### config.mk
export PLATFORM = asap7
export DESIGN_NAME = branch_ctrl
export DESIGN_NICKNAME = d
export VERILOG_FILES = /design/src/rtl/branch_ctrl.sv
export SDC_FILE = /design/constraint.sdc
export NUM_CORES = 1
export LEC_CHECK = 0
export BUFFER_PORTS_ARGS = -buffer_cell BUFx2_ASAP7_75t_R
export CAP_MARGIN = 20
export CELL_PAD_IN_SITES_DETAIL_PLACEMENT = 1
export CELL_PAD_IN_SITES_GLOBAL_PLACEMENT = 1
export CORE_UTILIZATION = 35
export CORNER = WC
export DETAILED_ROUTE_END_ITERATION = 8
export PLACE_DENSITY_LB_ADDON = 0.1
export SLEW_MARGIN = 25
export SYNTH_ARGS = -nofsm -noshare
export SYNTH_HDL_FRONTEND = slang
export SYNTH_SLANG_ARGS = --single-unit
### constraint.sdc
# times in ps, capacitances in fF
create_clock -name clk -period 930 [get_ports clk]
set_clock_uncertainty 15 [all_clocks]
set_input_delay 279 -clock clk [delete_from_list [all_inputs] [get_ports clk]]
set_output_delay 279 -clock clk [all_outputs]
set_load 2 [all_outputs]
### src/rtl/branch_ctrl.sv
// ID-stage branch sequencer. It stalls an SB-type branch until its forwarded operands are valid, then redirects the PC.
// Defining BRANCH_CTRL_PERF_EN adds branch, taken-branch and stall performance counters.
module branch_ctrl #(
    parameter int XLEN    = 32,
    parameter int STALL_W = 2
) (
    input  logic            clk,
    input  logic            rst,
    input  logic [XLEN-1:0] id_inst,
    input  logic            id_valid,
    input  logic            hold_i,
    input  logic            branch_taken,
    input  logic [4:0]      ex_rd,
    input  logic            ex_reg_write,
    input  logic            ex_mem_read,
    input  logic [4:0]      mem_rd,
    input  logic            mem_mem_read,
    output logic            stall_o,
    output logic            bubble_o,
    output logic            pc_sel_o,
    output logic            flush_ifid_o,
`ifdef BRANCH_CTRL_PERF_EN
    output logic [31:0]     br_cnt_o,
    output logic [31:0]     taken_cnt_o,
    output logic [31:0]     stall_cnt_o,
`endif
    output logic            busy_o
);

    typedef enum logic {RUN = 1'b0, WAIT = 1'b1} state_t;

    state_t               state, state_n;
    logic [STALL_W-1:0]   cnt, cnt_n;
    logic [STALL_W-1:0]   need;
    logic [4:0]           rs1, rs2;
    logic                 is_br, ex_match, mem_match;
    logic                 unused_inst;

    assign is_br       = id_valid && (id_inst[6:0] == 7'b1100011);
    assign rs1         = id_inst[19:15];
    assign rs2         = id_inst[24:20];
    assign unused_inst = ^{id_inst[XLEN-1:25], id_inst[14:7]};
    assign ex_match    = (ex_rd != 5'd0) && ((ex_rd == rs1) || (ex_rd == rs2));
    assign mem_match   = (mem_rd != 5'd0) && ((mem_rd == rs1) || (mem_rd == rs2));

    always_comb begin
        need = '0;
        if (ex_mem_read && ex_match)
            need = STALL_W'(2);
        else if ((ex_reg_write && ex_match) || (mem_mem_read && mem_match))
            need = STALL_W'(1);
    end

    always_ff @(posedge clk) begin
        if (rst) begin
            state <= RUN;
            cnt   <= '0;
        end else begin
            state <= state_n;
            cnt   <= cnt_n;
        end
    end

    // The detecting RUN cycle is the first stall cycle, so WAIT covers the remaining need-1 cycles.
    always_comb begin
        state_n = state;
        cnt_n   = cnt;
        if (!hold_i) begin
            case (state)
                RUN: begin
                    if (is_br && (need != '0)) begin
                        cnt_n = need - STALL_W'(1);
                        if (need > STALL_W'(1))
                            state_n = WAIT;
                    end
                end
                WAIT: begin
                    cnt_n = cnt - STALL_W'(1);
                    if (cnt <= STALL_W'(1)) begin
                        state_n = RUN;
                        cnt_n   = '0;
                    end
                end
                default: state_n = RUN;
            endcase
        end
    end

    always_comb begin
        stall_o      = 1'b0;
        bubble_o     = 1'b0;
        pc_sel_o     = 1'b0;
        flush_ifid_o = 1'b0;
        busy_o       = 1'b0;
        if (!rst) begin
            case (state)
                RUN: begin
                    if (is_br) begin
                        if (need != '0) begin
                            stall_o  = 1'b1;
                            bubble_o = 1'b1;
                        end else begin
                            pc_sel_o     = branch_taken;
                            flush_ifid_o = branch_taken;
                        end
                    end
                end
                WAIT: begin
                    stall_o  = 1'b1;
                    bubble_o = 1'b1;
                    busy_o   = 1'b1;
                end
                default: ;
            endcase
            // A frozen pipeline keeps the stall request but must not redirect or inject bubbles.
            if (hold_i) begin
                bubble_o     = 1'b0;
                pc_sel_o     = 1'b0;
                flush_ifid_o = 1'b0;
            end
        end
    end

`ifdef BRANCH_CTRL_PERF_EN
    logic resolve;
    assign resolve = (state == RUN) && is_br && (need == '0);

    always_ff @(posedge clk) begin
        if (rst) begin
            br_cnt_o    <= '0;
            taken_cnt_o <= '0;
            stall_cnt_o <= '0;
        end else if (!hold_i) begin
            if (resolve)
                br_cnt_o <= br_cnt_o + 32'd1;
            if (resolve && branch_taken)
                taken_cnt_o <= taken_cnt_o + 32'd1;
            if (stall_o)
                stall_cnt_o <= stall_cnt_o + 32'd1;
        end
    end
`endif

endmodule

==> results of run 1 <==
-- how the worst max path moves through the flow --
stage	startpoint	to	slack, ps	cells after the start
after floorplan	id_valid	pc_sel_o	85	6
after global placement	ex_rd[1]	bubble_o	46	7
after detailed placement	ex_rd[1]	bubble_o	43	7
after CTS	ex_rd[1]	bubble_o	43	7
after global routing	ex_rd[1]	bubble_o	38	7
final	ex_rd[1]	bubble_o	44	7
-- per-stage QoR --
| step | std cells | setup slack (ps) | hold WS [ps] |
|---|---|---|---|
| final | 164 | 44.4 | 93.4 |
| after CTS | 164 | 42.9 | 93.8 |
| after global routing | 164 | 38.5 | 96.5 |
| after floorplan | 84 | 85.1 | 83.9 |
| after global placement | 160 | 45.6 | 91.7 |
| after detailed placement | 160 | 43.2 | 93.8 |
-- tightest hold or removal path, stage by stage (launching register included) --
cell	delay, ps
DFFHQNx1	83
NAND2x1	18
AND4x1	26
-- kinds of logic after synthesis --
group / count (synthesis)
AOI/OAI and AO/OA: 17
xor gates and xnor gates: 30
buffers and inverters: 9
DFF: 3
and+or+nand+nor: 25
-- registers in the layout, summed over array words and instances (netlist names) --
signal	count
cnt	2
state	1
-- cell usage after synthesis --
| library cell | number |
|---|---|
| OR4x1 | 1 |
| NAND2x1 | 4 |
| BUFx5 | 1 |
| AND5x2 | 3 |
| OAI21x1 | 2 |
| BUFx6f | 1 |
| XOR2x2 | 20 |
| OA211x2 | 2 |
| OR5x2 | 1 |
| DFFHQNx1 | 3 |
| INVx1 | 6 |
| XNOR2x2 | 10 |
| AND2x2 | 1 |
| OA21x2 | 5 |
| AND4x1 | 2 |
| AND4x2 | 1 |
| AND3x1 | 3 |
| AO21x1 | 4 |
| NAND3x1 | 1 |
| BUFx2 | 1 |
| NOR2x1 | 3 |
| OR5x1 | 5 |
| OA22x2 | 1 |
| AO211x2 | 1 |
| AOI21x1 | 2 |
-- final cells by class --
cell class,instances,area [um^2],area share [%]
Sequential cell,3,0.875,5.71
Tap cell,40,1.17,7.61
Timing Repair Buffer,39,2.84,18.6
Inverter,6,0.262,1.71
Clock buffer,4,0.292,1.90
Multi-Input combinational cell,72,9.89,64.5
-- where the power goes --
group          leakage [uW]  switching, uW  internal (uW)  total [uW]
logic                 0.162           3.34           5.78        9.28
clock network       0.00377           1.59           3.34        4.93
registers           0.00750       0.000429           3.04        3.05
total                 0.173           4.92           12.2        17.3
-- routing by layer --
| layer | global-route usage (%) | vias to the layer above |
|---|---|---|
| M7 | 0 | - |
| M6 | 0 | 0 |
| M5 | 1.52 | 0 |
| M4 | 2.61 | 11 |
| M3 | 11.5 | 42 |
| M2 | 10.1 | 455 |
| M1 | - | 382 |
==> flow_summary_export.csv, run 1 <==
group,metric,value,unit
critical_path,r2r-end,"cnt[0]$_SDFFE_PP0P_",
critical_path,cp.arrival,592,ps
worst_hold_path,min-delay-start,"cnt[0]$_SDFFE_PP0P_",
cells_and_area,diodes,0,
worst_hold_path,hold_end,"cnt[1]$_SDFFE_PP0P_",
detailed_routing,routedWlPerCell,1.55,um
timing,worst_slew_pin_slew,103,ps
cts,tritoncts,"built",
floorplan,initial_core_util,37.1,%
timing,fmax,1130,MHz
critical_path,worst_setup_path_end_kind,"output pin",
detailed_routing,vias,890,
detailed_routing,highest_layer,"M5",
logic_synthesis,synth_area_leaders,"XOR2x2 28%, XNOR2x2 14%, AND5x2 7.7%",
detailed_routing,wl_m2,95,um
global_route,grt_max_degree,7,
timing,hold_viol_final,0,
detailed_routing,drt_pass1_iterations,2,
cts,cts_resized,0,
cells_and_area,drive_gt1_share,71.0,%
logic_synthesis,yosysTopAreaCellShare,28.2,%
cts,holdBufCountCts,0,
worst_hold_path,holdPathStages,2,
global_route,grt_pass1_vias,976,
placed_design,portBuffers,39,
cts,htreeDepth,1,
cells_and_area,fin_nets,175,
cts,cts_made_buffers,3,
cells_and_area,layout_common_cells,"43 x BUFx2, 20 x XOR2x2, 10 x XNOR2x2, 6 x INVx1",
power,pwr_density_cell,1130,nW/um^2
logic_synthesis,yosys.area_share.adder,0,%
job,maxCapViolations,0,
detailed_routing,wirelength,255,um
timing,finalCritPeriodShare,95.2,%
power,ir_worst_vdd,0.918,mV
critical_path,crit_family,"compound AO/OA/AOI/OAI gates",
cts,cts_setup_buffers,0,
floorplan,die_w,7.70,um
floorplan,num_rows,20,
cts,clkLatencyLatePin,50,ps
floorplan,die_area,59.2,um^2
critical_path,critPathBufInv,2,
logic_synthesis,synth_compound_area_share,17.1,%
placed_design,postPlaceCellArea,15.0,um^2
global_route,overflow,0,
cells_and_area,area_growth,34.9,%
logic_synthesis,synth_comb_area_leader,"XOR/XNOR gates",
detailed_routing,antenna_left,0,
timing,relSlewSlack,67.7,%
cells_and_area,final_cell_area,15.3,um^2
detailed_routing,drc_errors,0,
logic_synthesis,syn_area_per_cell,0.135,um^2
logic_synthesis,seq_area_frac_synth,7.70,%
power,leakagePower,0.173,uW
global_route,grt_pass1_wl,415,um
detailed_routing,post_drt_via_cell_ratio,5.43,
critical_path,critical_path.max_stage_delay,89,ps
critical_path,cp.required,636,ps
detailed_routing,drt_iter0_drc,5,
logic_synthesis,synth_largest_area_cell,"XOR2x2",
logic_synthesis,synth_seq_cells,3,
timing,rsz0062_at_grt,"no",
logic_synthesis,synth_cells,84,
critical_path,crit_path_cell_trace,"BUFx2, OR5x1, OA21x2, OA21x2, OA21x2, OA211x2, BUFx2",
cells_and_area,layout_commonest_cell,"BUFx2",
critical_path,rrSetupSlack,625,ps
placed_design,hpwl,239,um
detailed_routing,dr_wl_m4,26,um
global_route,grt_use_total,5.32,%
logic_synthesis,synth_area,11.4,um^2
critical_path,cp_max_fo,5,
critical_path,critPathKind,"input port to output pin",
timing,finalMaxSlewViolations,0,
critical_path,cp-start-kind,"input port",
critical_path,r2r-start,"state$_SDFFE_PP0N_",
logic_synthesis,yosysUniqueCellTypes,25,
timing,setup_viol,0,
power,power,17.3,uW
worst_hold_path,holdCritPathClass,"flip-flop to flip-flop",
timing,period_minus_slack,886,ps
cts,root_buffer,"BUFx2",
cells_and_area,utilization,50.0,%
logic_synthesis,yosys_warnings,1,
cts,clock-sinks,3,
cts,clk_pin_slew,15,ps
floorplan,core_area,30.6,um^2
detailed_routing,wl_m3,121,um
critical_path,critPathSlowestCell,"OR5x1",
floorplan,die_h,7.70,um
placed_design,place_congestion,0.492,
logic_synthesis,syn_nets,134,
logic_synthesis,yosys.area_share.xor_xnor,42.4,%
critical_path,crit_top_cell,"OA21x2",
logic_synthesis,yosys.area_share.simple,27.6,%
floorplan,ios,55,
timing,setup-tns-final,0,ps
critical_path,r2r_cells,3,
cts,clk_path_buf_depth,2,
cells_and_area,n_fill_cell,229,
status,status,"finished clean",
Power figures use the tool's default switching activity.
==> inputs of run 2 (changes only) <==
--- a/config.mk
+++ b/config.mk
@@ -13,6 +13,7 @@
 export CORNER = WC
 export DETAILED_ROUTE_END_ITERATION = 8
 export PLACE_DENSITY_LB_ADDON = 0.1
+export REMOVE_ABC_BUFFERS = 1
 export SLEW_MARGIN = 25
 export SYNTH_ARGS = -nofsm -noshare
 export SYNTH_HDL_FRONTEND = slang
==> flow_summary_export.csv, run 2 (synthesis results as in run 1) <==
group,metric,value,unit
floorplan,num_rows,20,
timing,setup-tns-final,0,ps
cells_and_area,drive_gt1_share,71.0,%
detailed_routing,drt_pass1_iterations,2,
timing,period_minus_slack,888,ps
cts,clock-sinks,3,
cts,clkLatencyLatePin,50,ps
global_route,grt.busiest_layer,"M3",
timing,finalMaxSlewViolations,0,
floorplan,die_h,7.70,um
cells_and_area,area_growth,34.9,%
power,p_sw_share,28.0,%
power,p_int,12.2,uW
global_route,overflow,0,
detailed_routing,routedWlPerCell,1.53,um
global_route,grt_pass1_wl,409,um
cts,cts_made_buffers,3,
cells_and_area,largest_register_ffs,2,
detailed_routing,vias,907,
cts,clk_path_buf_depth,2,
cts,cts_setup_buffers,0,
critical_path,r2r-start,"state$_SDFFE_PP0N_",
detailed_routing,antenna_left,0,
detailed_routing,wirelength,251,um
critical_path,endpoint,"bubble_o",
cts,cts_resized,0,
critical_path,worst_setup_path_end_kind,"output pin",
power,ir_worst_vdd,1.41,mV
critical_path,cp.arrival,594,ps
power,comb_power_share,54.0,%
timing,worst_slew_pin_slew,99.7,ps
global_route,grt_max_degree,7,
floorplan,initial_core_util,37.1,%
cells_and_area,fin_nets,175,
timing,relSlewSlack,68.8,%
cells_and_area,layout_commonest_cell,"BUFx2",
critical_path,cp-start-kind,"input port",
detailed_routing,drc_errors,0,
critical_path,critPathKind,"input port to output pin",
placed_design,place_congestion,0.489,
power,seqPwrFrac,17.8,%
floorplan,die_area,59.2,um^2
job,maxCapViolations,0,
cts,holdBufCountCts,0,
cells_and_area,top_regs,"cnt: 2 flops, state: 1 flops",
power,leakagePower,0.173,uW
placed_design,portBuffers,39,
floorplan,ios,55,
critical_path,cp.required,636,ps
cells_and_area,regMostFlops,"cnt",
timing,rsz0062_at_grt,"no",
timing,finalCritPeriodShare,95.5,%
worst_hold_path,holdCritPathClass,"flip-flop to flip-flop",
detailed_routing,drt_iter0_drc,10,
timing,setup_viol,0,
status,status,"finished clean",
power,clockPowerShare,28.1,%
global_route,grt_pass1_vias,986,
global_route,m2_usage,9.30,%
cells_and_area,diodes,0,
critical_path,crit_path_start,"ex_rd[1]",
cts,root_buffer,"BUFx2",
power,pwr_density_cell,1120,nW/um^2
global_route,grtUsagem3,11.3,%
floorplan,die_w,7.70,um
cts,tritoncts,"built",
timing,fmax,1130,MHz
cts,clk_pin_slew,13,ps
critical_path,cp_max_fo,5,
global_route,use_m4,3.60,%
floorplan,core_area,30.6,um^2
critical_path,r2r_cells,3,
critical_path,r2r-end,"cnt[0]$_SDFFE_PP0P_",
global_route,grt_use_total,5.42,%
power,p_sw,4.80,uW
timing,hold_viol_final,0,
critical_path,rrSetupSlack,627,ps
detailed_routing,post_drt_via_cell_ratio,5.53,
cts,htreeDepth,1,
timing,whs,89.5,ps
placed_design,hpwl,235,um
cells_and_area,layout_common_cells,"43 x BUFx2, 20 x XOR2x2, 10 x XNOR2x2, 6 x INVx1",
run 2: stage by stage:
| stage | setup WS [ps] | total power [uW] | cells | area [um^2] | util (%) |
|---|---|---|---|---|---|
| 3_3_place_gp | 44.1 | 12.3 | 160 | 15.0 | 49.1 |
| 2_1_floorplan | 115 | 8.99 | 81 | 11.0 | - |
| 4_1_cts | 43.2 | 17.3 | 164 | 15.3 | 50.0 |
| 5_1_grt | 36.2 | 17.9 | 164 | 15.3 | 50.0 |
| 3_5_place_dp | 42.8 | 12.4 | 160 | 15.0 | 49.1 |
| 6_report | 42.2 | 17.1 | 164 | 15.3 | 50.0 |
run 2: power groups by stage:
stage	sequential, uW	clock, uW	combinational (uW)
global placement	3.12	0	9.20
finish	3.05	4.82	9.26
global route	3.05	5.21	9.65
CTS	3.05	4.89	9.31
floorplan	3.12	0	5.87
detailed placement	3.12	0	9.31
run 2: per-layer routing:
layer | share of wire (%) | routed length [um]
M5 | 6.4 | 16
M2 | 34 | 86
M3 | 47 | 118
M4 | 12 | 30
M7 | 0 | 0
M6 | 0 | 0
run 2: layout make-up:
cell class,instances,area (um^2)
inverters,6,0.262
repair buffers,39,2.84
fillers,230,15.3
well taps,40,1.17
clock buffers,4,0.292
flip-flops and latches,3,0.875
multi-input cells,72,9.89
run 2: worst min-delay path by stage:
stage,to,slack [ps],depth (start not counted),startpoint
floorplan,cnt[1]$_SDFFE_PP0P_,84,2,cnt[1]$_SDFFE_PP0P_
global placement,cnt[1]$_SDFFE_PP0P_,89,2,cnt[1]$_SDFFE_PP0P_
detailed placement,cnt[1]$_SDFFE_PP0P_,90,2,cnt[1]$_SDFFE_PP0P_
CTS,cnt[1]$_SDFFE_PP0P_,91,2,cnt[1]$_SDFFE_PP0P_
global route,cnt[1]$_SDFFE_PP0P_,96,2,cnt[1]$_SDFFE_PP0P_
finish,cnt[1]$_SDFFE_PP0P_,89,2,cnt[1]$_SDFFE_PP0P_
run 2: critical path: stages:
cell and delay [ps]:
BUFx2 35, OR5x1 89, OA21x2 40, OA21x2 29, OA21x2 38, OA211x2 48, BUFx2 35
==> inputs of run 3 (changes only) <==
--- a/config.mk
+++ b/config.mk
@@ -9,10 +9,13 @@
 export CAP_MARGIN = 20
 export CELL_PAD_IN_SITES_DETAIL_PLACEMENT = 1
 export CELL_PAD_IN_SITES_GLOBAL_PLACEMENT = 1
-export CORE_UTILIZATION = 35
+export CORE_UTILIZATION = 36
 export CORNER = WC
+export CTS_BUF_LIST = BUFx4_ASAP7_75t_R
 export DETAILED_ROUTE_END_ITERATION = 8
+export GPL_ROUTABILITY_DRIVEN = 0
 export PLACE_DENSITY_LB_ADDON = 0.1
+export RECOVER_POWER = 25
 export REMOVE_ABC_BUFFERS = 1
 export SLEW_MARGIN = 25
 export SYNTH_ARGS = -nofsm -noshare
==> flow_summary_export.csv, run 3 (synthesis results as in run 1) <==
group,metric,value,unit
critical_path,cp-start-kind,"input port",
critical_path,worst_setup_path_end_kind,"output pin",
floorplan,num_rows,20,
cts,cts_made_buffers,3,
cts,clkLatencyLatePin,63,ps
timing,worst_slew_pin_slew,100,ps
cells_and_area,drive_gt1_share,70.2,%
detailed_routing,antenna_left,0,
global_route,grt_use_total,5.76,%
power,leakagePower,0.175,uW
timing,hold_viol_final,0,
critical_path,crit_top_cell,"OA21x2",
job,maxCapViolations,0,
cells_and_area,area_growth,34.4,%
cells_and_area,largest_register_ffs,2,
cells_and_area,layout_common_cells,"39 x BUFx2, 20 x XOR2x2, 10 x XNOR2x2, 6 x INVx1",
global_route,grt_max_degree,7,
detailed_routing,wl_m3,123,um
placed_design,placed_cells,160,
timing,finalCritPeriodShare,95.1,%
timing,setup_viol,0,
cts,clock-sinks,3,
detailed_routing,drt_iter0_drc,2,
cts,htreeDepth,1,
floorplan,core_area,30.0,um^2
cts,holdBufCountCts,0,
cts,clk_pin_slew,15,ps
timing,fmax,1130,MHz
cells_and_area,diodes,0,
timing,rsz0062_at_grt,"no",
detailed_routing,wl_m2,93,um
detailed_routing,drc_errors,0,
critical_path,critical_path.max_stage_delay,88,ps
placed_design,portBuffers,39,
cts,root_buffer,"BUFx4",
critical_path,cp.required,636,ps
detailed_routing,wirelength,261,um
cells_and_area,top_regs,"cnt: 2 flops, state: 1 flops",
detailed_routing,routedWlPerCell,1.59,um
cts,tritoncts,"built",
global_route,grt_pass1_wl,441,um
critical_path,cp.arrival,590,ps
timing,setup-tns-final,0,ps
timing,period_minus_slack,884,ps
power,pwr_density_cell,1300,nW/um^2
floorplan,die_h,7.62,um
power,ir_worst_vdd,1.59,mV
cells_and_area,regMostFlops,"cnt",
floorplan,die_area,58.0,um^2
status,status,"finished clean",
cells_and_area,final_cells,164,
detailed_routing,drt_pass1_iterations,2,
critical_path,critPathKind,"input port to output pin",
detailed_routing,post_drt_via_cell_ratio,5.46,
cells_and_area,fin_nets,175,
global_route,grt_pass1_vias,1010,
critical_path,crit_path_cell_trace,"BUFx2, OR5x1, OA21x2, OA21x2, OA21x2, OA211x2, BUFx2",
cells_and_area,layout_commonest_cell,"BUFx2",
floorplan,ios,55,
worst_hold_path,holdCritPathClass,"flip-flop to flip-flop",
detailed_routing,vias,896,
timing,finalMaxSlewViolations,0,
global_route,overflow,0,
cts,clk_path_buf_depth,2,
critical_path,cp_max_fo,5,
floorplan,die_w,7.62,um
detailed_routing,dr_wl_m4,31,um
cts,cts_resized,0,
critical_path,critPathSlowestCell,"OR5x1",
cells_and_area,n_fill_cell,231,
cts,cts_setup_buffers,0,
timing,relSlewSlack,68.6,%
placed_design,hpwl,241,um
floorplan,initial_core_util,37.8,%
run 3: routing by layer:
| metal | vias to the layer above | track usage [%] | share of wire, % |
|---|---|---|---|
| M1 | 382 | - | - |
| M2 | 452 | 10.9 | 36 |
| M3 | 49 | 12.5 | 47 |
| M4 | 13 | 2.54 | 12 |
| M5 | 0 | 2.02 | 4.6 |
| M6 | 0 | 0 | 0 |
| M7 | - | 0 | 0 |
run 3: path summary, 6_finish.rpt:
kind | start | end | slack [ps] | depth (start not counted)
setup reg to reg | state$_SDFFE_PP0N_ | cnt[0]$_SDFFE_PP0P_ | 630 | 3
hold / removal | cnt[1]$_SDFFE_PP0P_ | cnt[1]$_SDFFE_PP0P_ | 92 | 2
setup / recovery | ex_rd[1] | bubble_o | 46 | 7
hold reg to reg | cnt[1]$_SDFFE_PP0P_ | cnt[1]$_SDFFE_PP0P_ | 92 | 2
run 3: final cells by class:
type	count	area (um^2)	area share, %
sequential	3	0.875	5.73
inverter	6	0.262	1.72
multi-input combinational	72	9.71	63.6
clock buffer	4	0.408	2.67
tap	40	1.17	7.64
timing repair buffer	39	2.84	18.6
run 3: stage by stage:
| stage | instance area [um^2] | util, % | power [uW] | setup slack, ps | hold WS [ps] |
|---|---|---|---|---|---|
| after floorplan | 11.0 | - | 8.99 | 115 | 83.9 |
| after global placement | 15.0 | 50.0 | 12.4 | 46.0 | 91.9 |
| after detailed placement | 15.0 | 50.0 | 12.5 | 44.7 | 91.4 |
| after CTS | 15.4 | 51.4 | 20.1 | 44.7 | 94.7 |
| after global routing | 15.3 | 50.8 | 20.6 | 37.7 | 97.2 |
| final | 15.3 | 50.8 | 19.8 | 45.7 | 92.3 |
run 3: report_power, final:
part           internal (uW)  switching, uW  leakage [uW]
Clock                   5.96           1.62       0.00660
Combinational           5.76           3.27         0.161
Sequential              3.03       0.000434       0.00750
run 3: critical path: cells and delay by family:
kind / cells / cell delay (ps)
AO/OA/AOI/OAI: 4 / 152
AND/OR/NAND/NOR: 1 / 88
buffers and inverters: 2 / 71
